<file path="config.mk">
export PLATFORM = ihp-sg13g2
export DESIGN_NAME = bcd_countdown_timer
export DESIGN_NICKNAME = d
export VERILOG_FILES = /design/src/rtl/bcd_countdown_timer.sv
export SDC_FILE = /design/constraint.sdc
export NUM_CORES = 1
export LEC_CHECK = 0
export CORE_AREA = 24 24 87 90
export CTS_CLUSTER_SIZE = 6
export DETAILED_ROUTE_END_ITERATION = 8
export DIE_AREA = 0 0 111 114
export DONT_BUFFER_PORTS = 1
export GPL_TIMING_DRIVEN = 0
export PLACE_DENSITY_LB_ADDON = 0.12
export SETUP_SLACK_MARGIN = 0.02
export SYNTH_ARGS = -nofsm -noshare
export SYNTH_HDL_FRONTEND = slang
export SYNTH_SLANG_ARGS = --single-unit
</file>
<file path="constraint.sdc">
create_clock -name clk -period 1.7 [get_ports clk]
set_input_delay 0.425 -clock clk [delete_from_list [all_inputs] [get_ports clk]]
set_output_delay 0.425 -clock clk [all_outputs]
set_load 0.02 [all_outputs]
</file>
<file path="src/rtl/bcd_countdown_timer.sv">
`default_nettype none
// ============================================================================
// Module   : bcd_countdown_timer
// Brief    : Loadable multi-digit BCD down-counter with run/pause/expire FSM.
// Revision : 1.0 - initial release
// ============================================================================
module bcd_countdown_timer #(
  parameter int DIGITS = 2
) (
  input  logic                clk,
  input  logic                rst,
  input  logic                load,
  input  logic [4*DIGITS-1:0] preset,
  input  logic                start,
  input  logic                pause,
  input  logic                tick,
  output logic [4*DIGITS-1:0] count,
  output logic                zero,
  output logic                done,
  output logic                busy,
  output logic                err
);

  localparam logic [1:0] c_ST_IDLE    = 2'd0;
  localparam logic [1:0] c_ST_RUN     = 2'd1;
  localparam logic [1:0] c_ST_PAUSED  = 2'd2;
  localparam logic [1:0] c_ST_EXPIRED = 2'd3;

  logic [1:0]          r_state;
  logic [1:0]          w_state_nxt;
  logic [4*DIGITS-1:0] r_count;
  logic [4*DIGITS-1:0] w_count_nxt;
  logic [4*DIGITS-1:0] w_count_dec;
  logic                r_done;
  logic                w_done_nxt;
  logic                r_err;
  logic                w_err_nxt;
  logic [DIGITS-1:0]   w_borrow;
  logic [DIGITS-1:0]   w_digit_ok;
  logic                w_preset_ok;
  logic                w_count_zero;
  logic                w_dec_zero;

  // Per-digit mod-10 decrement; borrow ripples upward through zero digits.
  assign w_borrow[0] = 1'b1;

  for (genvar i = 0; i < DIGITS; i++) begin : g_digit
    logic [3:0] w_dig;
    logic       w_dig_zero;

    assign w_dig         = r_count[4*i +: 4];
    assign w_dig_zero    = (w_dig == 4'd0);
    assign w_digit_ok[i] = (preset[4*i +: 4] <= 4'd9);
    assign w_count_dec[4*i +: 4] = !w_borrow[i] ? w_dig :
                                   (w_dig_zero ? 4'd9 : w_dig - 4'd1);

    if (i < DIGITS - 1) begin : g_borrow
      assign w_borrow[i+1] = w_borrow[i] & w_dig_zero;
    end
  end

  assign w_preset_ok  = &w_digit_ok;
  assign w_count_zero = (r_count == '0);
  assign w_dec_zero   = (w_count_dec == '0);

  always_ff @(posedge clk or negedge rst) begin
    if (!rst) begin
      r_state <= c_ST_IDLE;
      r_count <= '0;
      r_done  <= 1'b0;
      r_err   <= 1'b0;
    end else begin
      r_state <= w_state_nxt;
      r_count <= w_count_nxt;
      r_done  <= w_done_nxt;
      r_err   <= w_err_nxt;
    end
  end

  // Any load request, valid or not, consumes the edge.
  always_comb begin
    w_state_nxt = r_state;
    w_count_nxt = r_count;
    w_done_nxt  = 1'b0;
    w_err_nxt   = r_err;
    if (load) begin
      if (w_preset_ok) begin
        w_count_nxt = preset;
        w_state_nxt = c_ST_IDLE;
        w_err_nxt   = 1'b0;
      end else begin
        w_err_nxt   = 1'b1;
      end
    end else if (start && (r_state == c_ST_IDLE || r_state == c_ST_PAUSED)) begin
      if (w_count_zero) begin
        w_state_nxt = c_ST_EXPIRED;
        w_done_nxt  = 1'b1;
      end else begin
        w_state_nxt = c_ST_RUN;
      end
    end else if (pause && r_state == c_ST_RUN) begin
      w_state_nxt = c_ST_PAUSED;
    end else if (tick && r_state == c_ST_RUN && !w_count_zero) begin
      w_count_nxt = w_count_dec;
      if (w_dec_zero) begin
        w_state_nxt = c_ST_EXPIRED;
        w_done_nxt  = 1'b1;
      end
    end
  end

  always_comb begin
    busy  = (r_state == c_ST_RUN) || (r_state == c_ST_PAUSED);
    count = r_count;
    zero  = w_count_zero;
    done  = r_done;
    err   = r_err;
  end

endmodule
`default_nettype wire

</file>
# After elaboration in Yosys (flattened, before gate mapping)
# Cells that the tools add are included.
# word_totals
reg_bits	12
input_bits	14
out_inout_bits	12
elab_cells	53
# classes
addsub	2
order_cmp	2
eq_ne	5
n_mux	22
n_reduce_logical	18
# ops
op	count
8-bit 2-to-1 mux	5
8-bit logical NOT	2
2-bit 2-to-1 mux	7
4-bit 2-to-1 mux	3
4-bit <= comparator, second input constant	2
4-bit logical NOT	2
4-bit nonzero test	2
4-bit by 1-bit subtractor with 4-bit output, second input constant	2
1-bit 2-to-1 mux	7
1-bit logical AND	4
2-bit inequality test, second input constant	2
4-bit AND reduction	1
3-bit AND reduction	1
2-bit by 1-bit equality test with 1-bit output, second input constant	1
2-bit equality test, second input constant	1
2-bit logical NOT	1
1-bit logical OR	2
2-bit by 1-bit inequality test with 1-bit output, second input constant	1
2-bit AND reduction	1
2-bit nonzero test	1
1-bit logical NOT	1

# Logic depth before layout (Yosys ltp)
# Gate-level depths: netlist (run 1).
# logic_depth
ltp_word	9
depth_mapped	6
ltp_nobuf	5

# Least setup slack after synthesis (run 1)
# No wires, ideal clock.
# synth_timing
path_type	input port to flip-flop
startpoint	in preset[6]
endpoint	reg r_count[2], in the netlist count[2]
setup_time_ns	0.120
arrival_time_ns	1.112
t_required_ns	1.580
path_slack_ns	0.468
stages	6
n_path_buf	1
cell_sequence	o21ai_1 -> and3_1 -> buf_8 -> a21o_2 -> and4_1 -> nand2b_1
# synth_via
elab_chain_len	4
# synth_lines
element	line_no	source
start, declared	13	input logic [4*DIGITS-1:0] preset,
4-bit <= comparator	53	assign w_digit_ok[i] = (preset[4*i +: 4] <= 4'd9);
2-bit AND reduction	62	assign w_preset_ok = &w_digit_ok;
2-bit by 1-bit inequality test with 1-bit output (no source line)	n/a	
4-bit AND reduction (no source line)	n/a	
end signal, assigned	74	r_count <= w_count_nxt;
end, declared	31	logic [4*DIGITS-1:0] r_count;
# Every way passes these cells.
# A chain may end at the register's enable or synchronous reset.

# Worst setup path after layout (run 1)
# layout_timing
startpoint	reg r_count[0], in the netlist count[0]
endpoint	out zero
# layout_via
elab_chain_len	1
# layout_lines
element	line_no	source
8-bit logical NOT	63	assign w_count_zero = (r_count == '0);
end, declared	18	output logic zero,
# Every way passes these cells.

==> summary.txt, run 1 <==
Outcome
  • Status: finished clean

Placed design
  • Post-placement cell area: 0.00141 mm²
  • GPL Wtd Cong: 0.499
  • Post-DP HPWL: 2.52 mm
  • Number of port buffers: 0

CTS
  • Post-CTS Setup Bufs: 0
  • CTS buffer count: 3
  • Clk buf depth: 2
  • H-tree depth: 1
  • Hold-fix buffers at CTS: 0
  • Register clock-pin slew on the reported worst setup and hold paths: 0.07 ns
  • Worst skew pair latency: 0.17 ns
  • TritonCTS clock tree: built
  • Cts repair resizes: 0
  • Clock sinks: 12
  • Clock Tree Root: buf_2

Final layout
  • Commonest non-fill, non-tap cells in the layout: o21ai_1 (15), dfrbpq_1 (12), inv_1 (9)
  • Post-route cell area: 0.00144 mm²
  • Antenna cells: 0
  • Fill cell count: 260
  • Fraction of layout cells with a size suffix above 1: 11.3%
  • Area grow syn2layout: 2.99%
  • Commonest non-fill, non-tap cell in the layout: o21ai_1
  • Nets: 113

Logic synthesis
  • Top cells by area, synth: dfrbpq_1 (42%), o21ai_1 (9.8%), nor4_2 (4.7%), nor3_1 (3.9%), a22oi_1 (3.9%)
  • Cells after Synth: 92
  • Syn Nets: 106
  • Synth cell types: 29
  • Top-area cell type share of the netlist area: 42.2%
  • Syn Area/Cell: 15.1 µm²
  • Synth Cell Area: 0.00139 mm²
  • Yosys reg bits: 12
  • Seq/Total Area, Yosys: 42.2%
  • Warnings from Yosys: 1
  • Area leader, netlist: dfrbpq_1

Global routing
  • Vias in the first global route: 726
  • Total global routing overflow: 0
  • Pin count of the biggest net entering global routing: 13
  • Total Routing Usage GR: 3.68%
  • Initial antenna violation count: 0
  • First-pass GRT wire length: 4.92 mm

Worst setup path
  • Crit Path Category: flip-flop to output pin
  • R2R cell count: 6
  • Worst Path Max Fanout: 9
  • Data required time at the worst endpoint: 1.27 ns
  • Slowest stage delay, CP: 0.31 ns
  • CP Cell Sequence: nor4_2 > nand2_2 > inv_1
  • Critical Path AT: 0.97 ns
  • Worst setup SP type: flip-flop
  • CP endpoint kind: output pin
  • CP max-delay cell: dfrbpq_1

Pwr
  • Sequential share of power: 69.8%
  • Internal power: 586 µW
  • Worst vdd ir: 2.35 mV
  • Clock power frac: 10.8%
  • Combinational cell fraction of total power: 19.4%
  • Leak pwr: 149 nW
  • Power Density: 595 mW/mm²
  • Switching pwr: 268 µW
  • Sw Ratio: 31.4%
  • Pwr Total: 855 µW

Floorplan
  • Top Ports: 26
  • Die Height: 114 µm
  • # rows: 16
  • Tap Count: 0
  • Die area: 0.0127 mm²
  • Placeable Area: 0.00380 mm²
  • Die width: 111 µm
  • Initial Utilization: 36.6%

Timing
  • Clock Skew: 0.00525 ns
  • Setup TNS: 0 ns
  • Min Clock Period, post-route: 1.40 ns
  • Final setup violation count: 0
  • Count of pins over their slew limit: 0
  • Max-fanout violation count: 0
  • Slew HR: 90.2%
  • Worst Tran Pin Value: 0.246 ns
  • Fmax achieved: 0.717 GHz
  • Tcrit/Tclk final: 82.1%
  • Final Hold Viols: 0
  • RSZ-0062 raised after global routing: no

Detailed routing
  • Overall routed net length: 3.13 mm
  • Antenna viol nets, final: 0
  • 1st-pass router iterations: 4
  • DR vias/cell: 7.03
  • Iteration-0 DRC Markers: 22
  • Via count: 682
  • Wire per inst: 32.2 µm
  • DRC violations left: 0

Hold path
  • Hold crit path type: primary input to async pin

Flow run
  • MaxCap Viol Count: 0
==> power by group through the flow <==
stage               Combinational, mW  Clock (mW)  Sequential, mW
CTS                             0.165      0.0984           0.601
global route                    0.189       0.110           0.609
floorplan                       0.139           0           0.576
finish                          0.166      0.0923           0.597
global placement                0.161           0           0.608
detailed placement              0.164           0           0.609
==> routing by layer <==
metal,share of wire [%],GRT usage (%),up-vias,wire length (µm)
Metal1,-,-,352,-
Metal2,52,8.95,328,1620
Metal3,48,6.14,2,1490
Metal4,0.48,0,0,15
Metal5,0,0,-,0
==> path summary, 6_finish.rpt <==
path	slack (ns)	from	end
worst min-delay path	0.34	rst	count[3]
worst max register to register	0.40	count[0]	count[4]
worst max-delay path	0.30	count[0]	zero
worst min register to register	0.36	r_state[1]	r_state[1]
max in group asynchronous	1.33	rst	r_state[0]
min in group clk	0.36	r_state[1]	r_state[1]
==> cell families after synthesis <==
group                  after synthesis  synth area share [%]
AO/OA/AOI/OAI                       30                  22.0
XOR/XNOR                             1                  1.04
flip-flops                          12                  42.2
multiplexers                         1                  1.30
buffers and inverters               12                  6.25
AND/OR/NAND/NOR                     36                  27.2
==> critical path: cells and delay by family, from the launching register on <==
kind	cells	cell delay (ns)
AND/OR/NAND/NOR	2	0.37
flip-flops	1	0.31
buffers and inverters	1	0.13
==> synth_stat cells <==
cell / instances
and2_1: 1
and4_1: 1
dfrbpq_1: 12
nor2b_1: 1
or4_1: 1
nor2_1: 7
nand3_1: 1
nor4_1: 1
buf_1: 2
nor4_2: 3
nand2b_1: 3
nor3_1: 6
nand2_2: 1
a221oi_1: 2
a22oi_1: 5
and3_1: 1
o21ai_1: 15
nor3_2: 1
nand2_1: 5
or3_1: 1
xor2_1: 1
a21o_1: 1
buf_8: 1
a21o_2: 1
inv_1: 9
a21oi_2: 1
mux2_1: 1
nand3b_1: 2
a21oi_1: 5
==> flip-flops by register name, indices dropped and copies added, names as in the netlist <==
signal / count
count: 8
done: 1
err: 1
r_state: 2
==> final cells by class <==
cell class                      count  area (µm²)  share of cell area (%)
Multi-Input combinational cell     68         719                    50.1
Clock buffer                        3        27.2                    1.90
Timing Repair Buffer                2        14.5                    1.01
Buffer                              3        38.1                    2.65
Sequential cell                    12         588                    41.0
Inverter                            9        49.0                    3.41
==> through the flow <==
stage / setup WS, ns / utilization, % / hold WS, ns / instances
detailed placement: 0.294 / 37.0 / 0.339 / 94
floorplan: 0.468 / - / 0.306 / 92
global route: 0.184 / 37.7 / 0.325 / 97
finish: 0.305 / 37.7 / 0.345 / 97
global placement: 0.348 / 36.6 / 0.331 / 92
CTS: 0.279 / 37.7 / 0.343 / 97
Note: power is estimated with default switching activity, not from simulation.
==> run 2, diff against run 1 <==
Clock period 1.7 ns to 1.3 ns, I/O delays scaled along.
==> run 2 against run 1 <==
  * Cell count grew 2.1%
  * Flip-flop and latch count did not move
  * Critical path type unchanged
  * Global-route usage barely moved
  * Highest routed layer unchanged
  * Largest cell class unchanged
  * Routed wire length rose by 2.2%
  * Clock-buffer cell count stayed put
  * Combinational power up 34%
  * Non-clock buffer count up 2
  * Clock power rose by 31%
  * Sequential share of layout area up 0.055 points
==> summary.txt, run 2 (synthesis results as in run 1) <==
Floorplan
  • Die width: 111 µm (unchanged)
  • Placeable Area: 0.00380 mm² (unchanged)
  • Die area: 0.0127 mm² (unchanged)
  • Die Height: 114 µm (unchanged)
  • # rows: 16 (unchanged)
  • Top Ports: 26 (unchanged)
  • Tap Count: 0 (unchanged)
  • Initial Utilization: 36.6% (unchanged)

Global routing
  • Total Routing Usage GR: 3.72% (+0.041 points)
  • Vias in the first global route: 735 (+1.2%)
  • First-pass GRT wire length: 5.00 mm (+1.5%)
  • Pin count of the biggest net entering global routing: 13 (unchanged)
  • Total global routing overflow: 0 (unchanged)
  • Initial antenna violation count: 0 (unchanged)

CTS
  • Clock Tree Root: buf_2
  • Clock sinks: 12 (unchanged)
  • Register clock-pin slew on the reported worst setup and hold paths: 0.07 ns (about the same)
  • Hold-fix buffers at CTS: 0 (unchanged)
  • Clk buf depth: 2 (unchanged)
  • Worst skew pair latency: 0.17 ns (about the same)
  • H-tree depth: 1 (unchanged)
  • CTS buffer count: 3 (unchanged)
  • TritonCTS clock tree: built

Timing
  • Fmax achieved: 0.846 GHz
  • RSZ-0062 raised after global routing: no
  • Count of pins over their slew limit: 0 (unchanged)
  • Hold WS: 0.244 ns (-0.100 ns)
  • Worst setup margin: 0.119 ns (-0.186 ns)
  • Final setup violation count: 0 (unchanged)
  • Max-fanout violation count: 0 (unchanged)
  • Clock Skew: 0.00562 ns (+0.000371 ns)
  • Tcrit/Tclk final: 90.9%
  • Slew HR: 91.4% (+1.1 points)
  • Final Hold Viols: 0 (unchanged)
  • Worst Tran Pin Value: 0.217 ns (-0.0288 ns)
  • Min Clock Period, post-route: 1.18 ns

Pwr
  • Combinational cell fraction of total power: 19.5% (about the same)
  • Sw Ratio: 31.1% (-0.28 points)
  • Switching pwr: 355 µW (+32%)
  • Clock power frac: 10.6% (-0.2 points)
  • Power Density: 780 mW/mm² (+31%)
  • Worst vdd ir: 2.97 mV (+27%)
  • Internal power: 786 µW (+34%)
  • Sequential share of power: 69.9% (about the same)
  • Leak pwr: 148 nW (-1.1%)
  • Pwr Total: 1.14 mW (+34%)

Placed design
  • GPL Wtd Cong: 0.499 (unchanged)
  • Number of port buffers: 0 (unchanged)
  • Pre-CTS WS: -0.00555 ns (-0.300 ns)
  • Post-placement cell area: 0.00141 mm² (unchanged)
  • Post-DP HPWL: 2.52 mm (unchanged)

Detailed routing
  • WL Metal3: 1.51 mm (+1.2%)
  • Post-route Metal2 wirelength: 1.63 mm (+0.62%)
  • DR vias/cell: 7.02 (-0.15%)
  • Routed wl Metal4: 56 µm (+270%)
  • Overall routed net length: 3.19 mm (+2.2%)
  • Via count: 695 (+1.9%)
  • 1st-pass router iterations: 4 (unchanged)
  • Iteration-0 DRC Markers: 38 (+73%)
  • Wire per inst: 32.3 µm (+0.11%)
  • DRC violations left: 0 (unchanged)
  • Antenna viol nets, final: 0 (unchanged)

Hold path
  • Hold crit path type: primary input to async pin

Final layout
  • Post-route cell area: 0.00146 mm² (+2.0%)
  • Commonest non-fill, non-tap cells in the layout: o21ai_1 (15), inv_1 (9), nor2_1 (7), dfrbpq_2 (7), nor3_1 (6)
  • Nets: 115 (+1.8%)
  • Antenna cells: 0 (unchanged)
  • Max FFs per register: 8 (unchanged)
  • Fraction of layout cells with a size suffix above 1: 19.2% (+7.9 points)
  • Area grow syn2layout: 5.08%
  • Commonest non-fill, non-tap cell in the layout: o21ai_1
  • Finished Core Util: 38.5% (+0.76 points)

Worst setup path
  • Crit Path Category: flip-flop to output pin
  • Data required time at the worst endpoint: 0.98 ns (-0.29 ns)
  • Worst setup SP type: flip-flop
  • CP endpoint kind: output pin
  • Worst Path Max Fanout: 8 (-1)
  • Critical Path AT: 0.86 ns (-0.11 ns)

Outcome
  • Status: finished clean

Flow run
  • MaxCap Viol Count: 0 (unchanged)
==> run 2: worst max-delay path: stages (launching register included) <==
cell	delay, ns
dfrbpq_2	0.26
nor4_2	0.19
nand2_2	0.11
inv_1	0.12
==> run 2: per-stage QoR <==
| step | setup TNS (ns) | cells |
|---|---|---|
| 2_1_floorplan | 0 | 92 |
| 3_3_place_gp | 0 | 92 |
| 3_5_place_dp | -0.00555 | 94 |
| 4_1_cts | 0 | 98 |
| 5_1_grt | 0 | 99 |
| 6_report | 0 | 99 |
==> run 2: per-layer routing <==
layer	share of wire, %	track usage (%)
Metal3	47	6.25
Metal5	0	0
Metal4	1.8	0
Metal2	51	8.99
==> run 2: cell type report <==
class | count | area (µm²)
repair buffers | 4 | 30.8
multi-input cells | 68 | 719
inverters | 9 | 49.0
clock buffers | 3 | 27.2
fillers | 262 | 2340
flip-flops and latches | 12 | 601
plain buffers | 3 | 38.1
==> run 2: path summary, 6_finish.rpt <==
| check | start | to | slack (ns) | cells after the start |
|---|---|---|---|---|
| max reg2reg | count[3] | count[4] | 0.18 | 6 |
| max | count[3] | zero | 0.12 | 3 |
| min in group clk | preset[4] | count[4] | 0.27 | 2 |
| min | rst | count[3] | 0.24 | 0 |
| max in group asynchronous | rst | r_state[0] | 1.03 | 0 |
| min reg2reg | r_state[1] | r_state[1] | 0.36 | 2 |
==> run 2: power by group through the flow <==
stage          Combinational [mW]  Clock [mW]  Sequential, mW
2_1_floorplan               0.182           0           0.754
3_3_place_gp                0.210           0           0.795
3_5_place_dp                0.214           0           0.796
4_1_cts                     0.217       0.129           0.795
5_1_grt                     0.253       0.144           0.814
6_report                    0.222       0.121           0.798
==> run 2: timing repair <==
| action | CTS | global route |
|---|---|---|
| setup buffers | 1 | 1 |
| pin swaps | 1 | 1 |
| endpoints found under the setup margin | 2 | 6 |
| gates resized for setup | 3 | 5 |
==> run 3, diff against run 2 <==
Settings changed: ABC_AREA from default to 1.
==> run 3 against run 2 <==
  * The run now ends with negative setup slack unresolved
  * Synthesized area rose by 1.8%
  * Flip-flop and latch count did not move
  * Cell count rose by 27%
  * Clock power barely moved
  * Largest cell class unchanged
  * Largest power group unchanged
==> summary.txt, run 3 <==
Outcome
  • Status: complete, but fails checks
  • Failing checks: negative setup slack

Worst setup path
  • CP max-delay cell: dfrbpq_2
  • Crit Path Category: flip-flop to flip-flop
  • Critical Path AT: 1.39 ns (+0.53 ns)
  • CP endpoint kind: flip-flop
  • Slowest stage delay, CP: 0.24 ns (-0.02 ns)
  • Data required time at the worst endpoint: 1.34 ns (+0.36 ns)
  • Top Family by Delay on Critical Path: simple AND/OR/NAND/NOR gates
  • CP Cell Sequence: nor2_2 > nand4_1 > buf_1 > nor3_2 > nor2b_2 > nand2_2 > nand2_2 > buf_8 > buf_8 > o21ai_1
  • Crit path buffers/inverters: 3 (+2)
  • Worst Path Max Fanout: 3 (-5)
  • Worst setup SP type: flip-flop

Floorplan
  • Die Height: 114 µm (unchanged)
  • Die width: 111 µm (unchanged)
  • Placeable Area: 0.00380 mm² (unchanged)
  • Top Ports: 26 (unchanged)
  • Die area: 0.0127 mm² (unchanged)
  • Initial Utilization: 37.3% (+0.67 points)
  • # rows: 16 (unchanged)
  • Tap Count: 0 (unchanged)

Global routing
  • GR Metal4 Demand/Resource: 0% (unchanged)
  • Total Routing Usage GR: 3.92% (+0.20 points)
  • GR Util Metal3: 5.97% (-0.28 points)
  • Metal2 Usage GRT: 10.3% (+1.3 points)
  • Gr busiest metal: Metal2
  • Total global routing overflow: 0 (unchanged)
  • Vias in the first global route: 757 (+3.0%)
  • Pin count of the biggest net entering global routing: 13 (unchanged)
  • Initial antenna violation count: 0 (unchanged)
  • First-pass GRT wire length: 5.22 mm (+4.5%)

Final layout
  • Antenna cells: 0 (unchanged)
  • Nets: 142 (+23%)
  • Commonest non-fill, non-tap cell in the layout: nand2_1
  • Fraction of layout cells with a size suffix above 1: 19.0% (-0.14 points)
  • Area grow syn2layout: 15.9%
  • Non-Filler Instances: 126 (+27%)
  • Commonest non-fill, non-tap cells in the layout: nand2_1 (18), buf_1 (15), inv_1 (14)
  • Post-route cell area: 0.00164 mm² (+12%)
  • Max FFs per register: 8 (unchanged)

Timing
  • Clock Skew: 0.00383 ns (-0.00179 ns)
  • Setup TNS: -0.278 ns (-0.278 ns)
  • Count of pins over their slew limit: 0 (unchanged)
  • Final setup violation count: 8 (+8)
  • Worst setup margin: -0.0462 ns (-0.165 ns)
  • Fmax achieved: 0.743 GHz (-12%)
  • Max-fanout violation count: 0 (unchanged)
  • Worst Tran Pin Value: 0.239 ns (+0.0222 ns)
  • RSZ-0062 raised after global routing: yes
  • Min Clock Period, post-route: 1.35 ns (+0.165 ns)
  • Final Hold Viols: 0 (unchanged)
  • Tcrit/Tclk final: 104% (+13 points)
  • Slew HR: 90.5% (-0.89 points)

Detailed routing
  • Iteration-0 DRC Markers: 34 (-11%)
  • Wire per inst: 26.6 µm (-17%)
  • DR vias/cell: 6.15 (-12%)
  • DRC violations left: 0 (unchanged)
  • Antenna viol nets, final: 0 (unchanged)
  • Overall routed net length: 3.36 mm (+5.1%)
  • Via count: 775 (+12%)
  • 1st-pass router iterations: 4 (unchanged)

CTS
  • Clock Tree Root: buf_2
  • H-tree depth: 1 (unchanged)
  • Hold-fix buffers at CTS: 0 (unchanged)
  • Clk buf depth: 2 (unchanged)
  • Register clock-pin slew on the reported worst setup and hold paths: 0.07 ns (about the same)
  • Clock sinks: 12 (unchanged)
  • TritonCTS clock tree: built
  • CTS buffer count: 3 (unchanged)
  • Worst skew pair latency: 0.17 ns (about the same)

Logic synthesis
  • Syn Nets: 121 (+14%)
  • Top cells by area, synth: dfrbpq_1 (41%), nand2_1 (11%), o21ai_1 (7.7%), inv_1 (5.8%), nand3_1 (5.8%)
  • Synth cell count leaders: nand2_1 (21), inv_1 (15), dfrbpq_1 (12), o21ai_1 (12), nand3_1 (9)
  • Synth cell types: 23 (-21%)
  • Top-area cell type share of the netlist area: 41.4% (-0.76 points)
  • Area leader, netlist: dfrbpq_1
  • Warnings from Yosys: 1 (unchanged)
  • Syn Area/Cell: 13.3 µm² (-12%)
  • Seq/Total Area, Yosys: 41.4% (-0.76 points)
  • Most common cell in the netlist: nand2_1
  • Yosys reg bits: 12 (unchanged)
  • Cells after Synth: 107 (+16%)
  • Most used DFF post-synth: dfrbpq_1
  • Synth Cell Area: 0.00142 mm² (+1.8%)

Flow run
  • MaxCap Viol Count: 0 (unchanged)

Placed design
  • Dpl cells: 110 (+17%)
  • Number of port buffers: 0 (unchanged)
  • GPL Wtd Cong: 0.496 (-0.66%)
  • Post-DP HPWL: 2.53 mm (+0.29%)
  • Post-placement cell area: 0.00144 mm² (+2.3%)

Pwr
  • Power Density: 806 mW/mm² (+3.4%)
  • Pwr Total: 1.32 mW (+16%)
  • Worst vdd ir: 3.96 mV (+33%)
  • Leak pwr: 141 nW (-4.5%)

Hold path
  • Hold crit path type: primary input to async pin
[run 3: cell types whose count changed in the layout (fill, tap and decap cells not counted), moves of 3 or more]
cell | before | now
nor4_2 | 3 | 0
buf_1 | 5 | 15
nand2_2 | 1 | 5
inv_1 | 9 | 14
o21ai_1 | 15 | 12
a21oi_1 | 5 | 8
nor3_1 | 6 | 0
nand2_1 | 5 | 18
nand3_1 | 1 | 9
nor2_1 | 7 | 3
[run 3: cell type report]
class	count	area, µm²
plain buffers	3	45.4
inverters	15	83.5
clock buffers	3	27.2
multi-input cells	77	719
repair buffers	16	171
fillers	249	2160
flip-flops and latches	12	599
[run 3: path summary, 6_finish.rpt]
path | startpoint | end | slack (ns) | cells past startpoint
worst max register to register | count[2] | count[6] | -0.05 | 10
worst max-delay path | count[2] | count[6] | -0.05 | 10
max in group asynchronous | rst | done | 1.03 | 0
worst min register to register | r_state[1] | r_state[1] | 0.32 | 2
min in group clk | pause | done | 0.30 | 2
worst min-delay path | rst | count[1] | 0.25 | 0
[run 3: worst reg2reg max path, stage by stage (launching register included)]
cell      delay (ns)
dfrbpq_2        0.24
nor2_2          0.08
nand4_1         0.14
buf_1           0.11
nor3_2          0.20
nor2b_2         0.08
nand2_2         0.04
nand2_2         0.07
buf_8           0.10
buf_8           0.07
o21ai_1         0.08
[run 3: per-stage QoR]
step                setup WS [ns]  util (%)  hold WS, ns
detailed placement         -0.391      37.9        0.309
finish                    -0.0462      43.2        0.246
floorplan                  0.0449         -        0.286
global placement           -0.219      37.3        0.308
CTS                       -0.0823      42.5        0.245
global route               -0.150      43.2        0.223
[run 3: repair_timing]
action / in CTS / in global routing
setup buffers: 14 / 5
setup endpoints to repair: 11 / 12
pin swaps: 6 / 6
gates resized for setup: 16 / 1
[run 3: kinds of logic (layout without fill, tap and decap cells)]
| kind of cell | after synthesis | after routing | synth area share, % |
|---|---|---|---|
| AOI/OAI and AO/OA | 26 | 26 | 17.6 |
| DFF | 12 | 12 | 41.4 |
| xor gates and xnor gates | 2 | 2 | 2.05 |
| buffers and inverters | 18 | 37 | 8.95 |
| and+or+nand+nor | 49 | 49 | 29.9 |
[run 3: metal layers]
layer	part of all wire [%]	routed length [µm]	vias up
Metal5	0	0	-
Metal4	2.9	98	0
Metal3	43	1440	18
Metal2	54	1810	353
Metal1	-	-	404
[run 3: power by group]
part	switching [mW]	internal, mW	total (mW)
Combinational	0.228	0.186	0.414
Clock	0.0775	0.0464	0.124
Sequential	0.133	0.654	0.787
Total	0.439	0.886	1.32
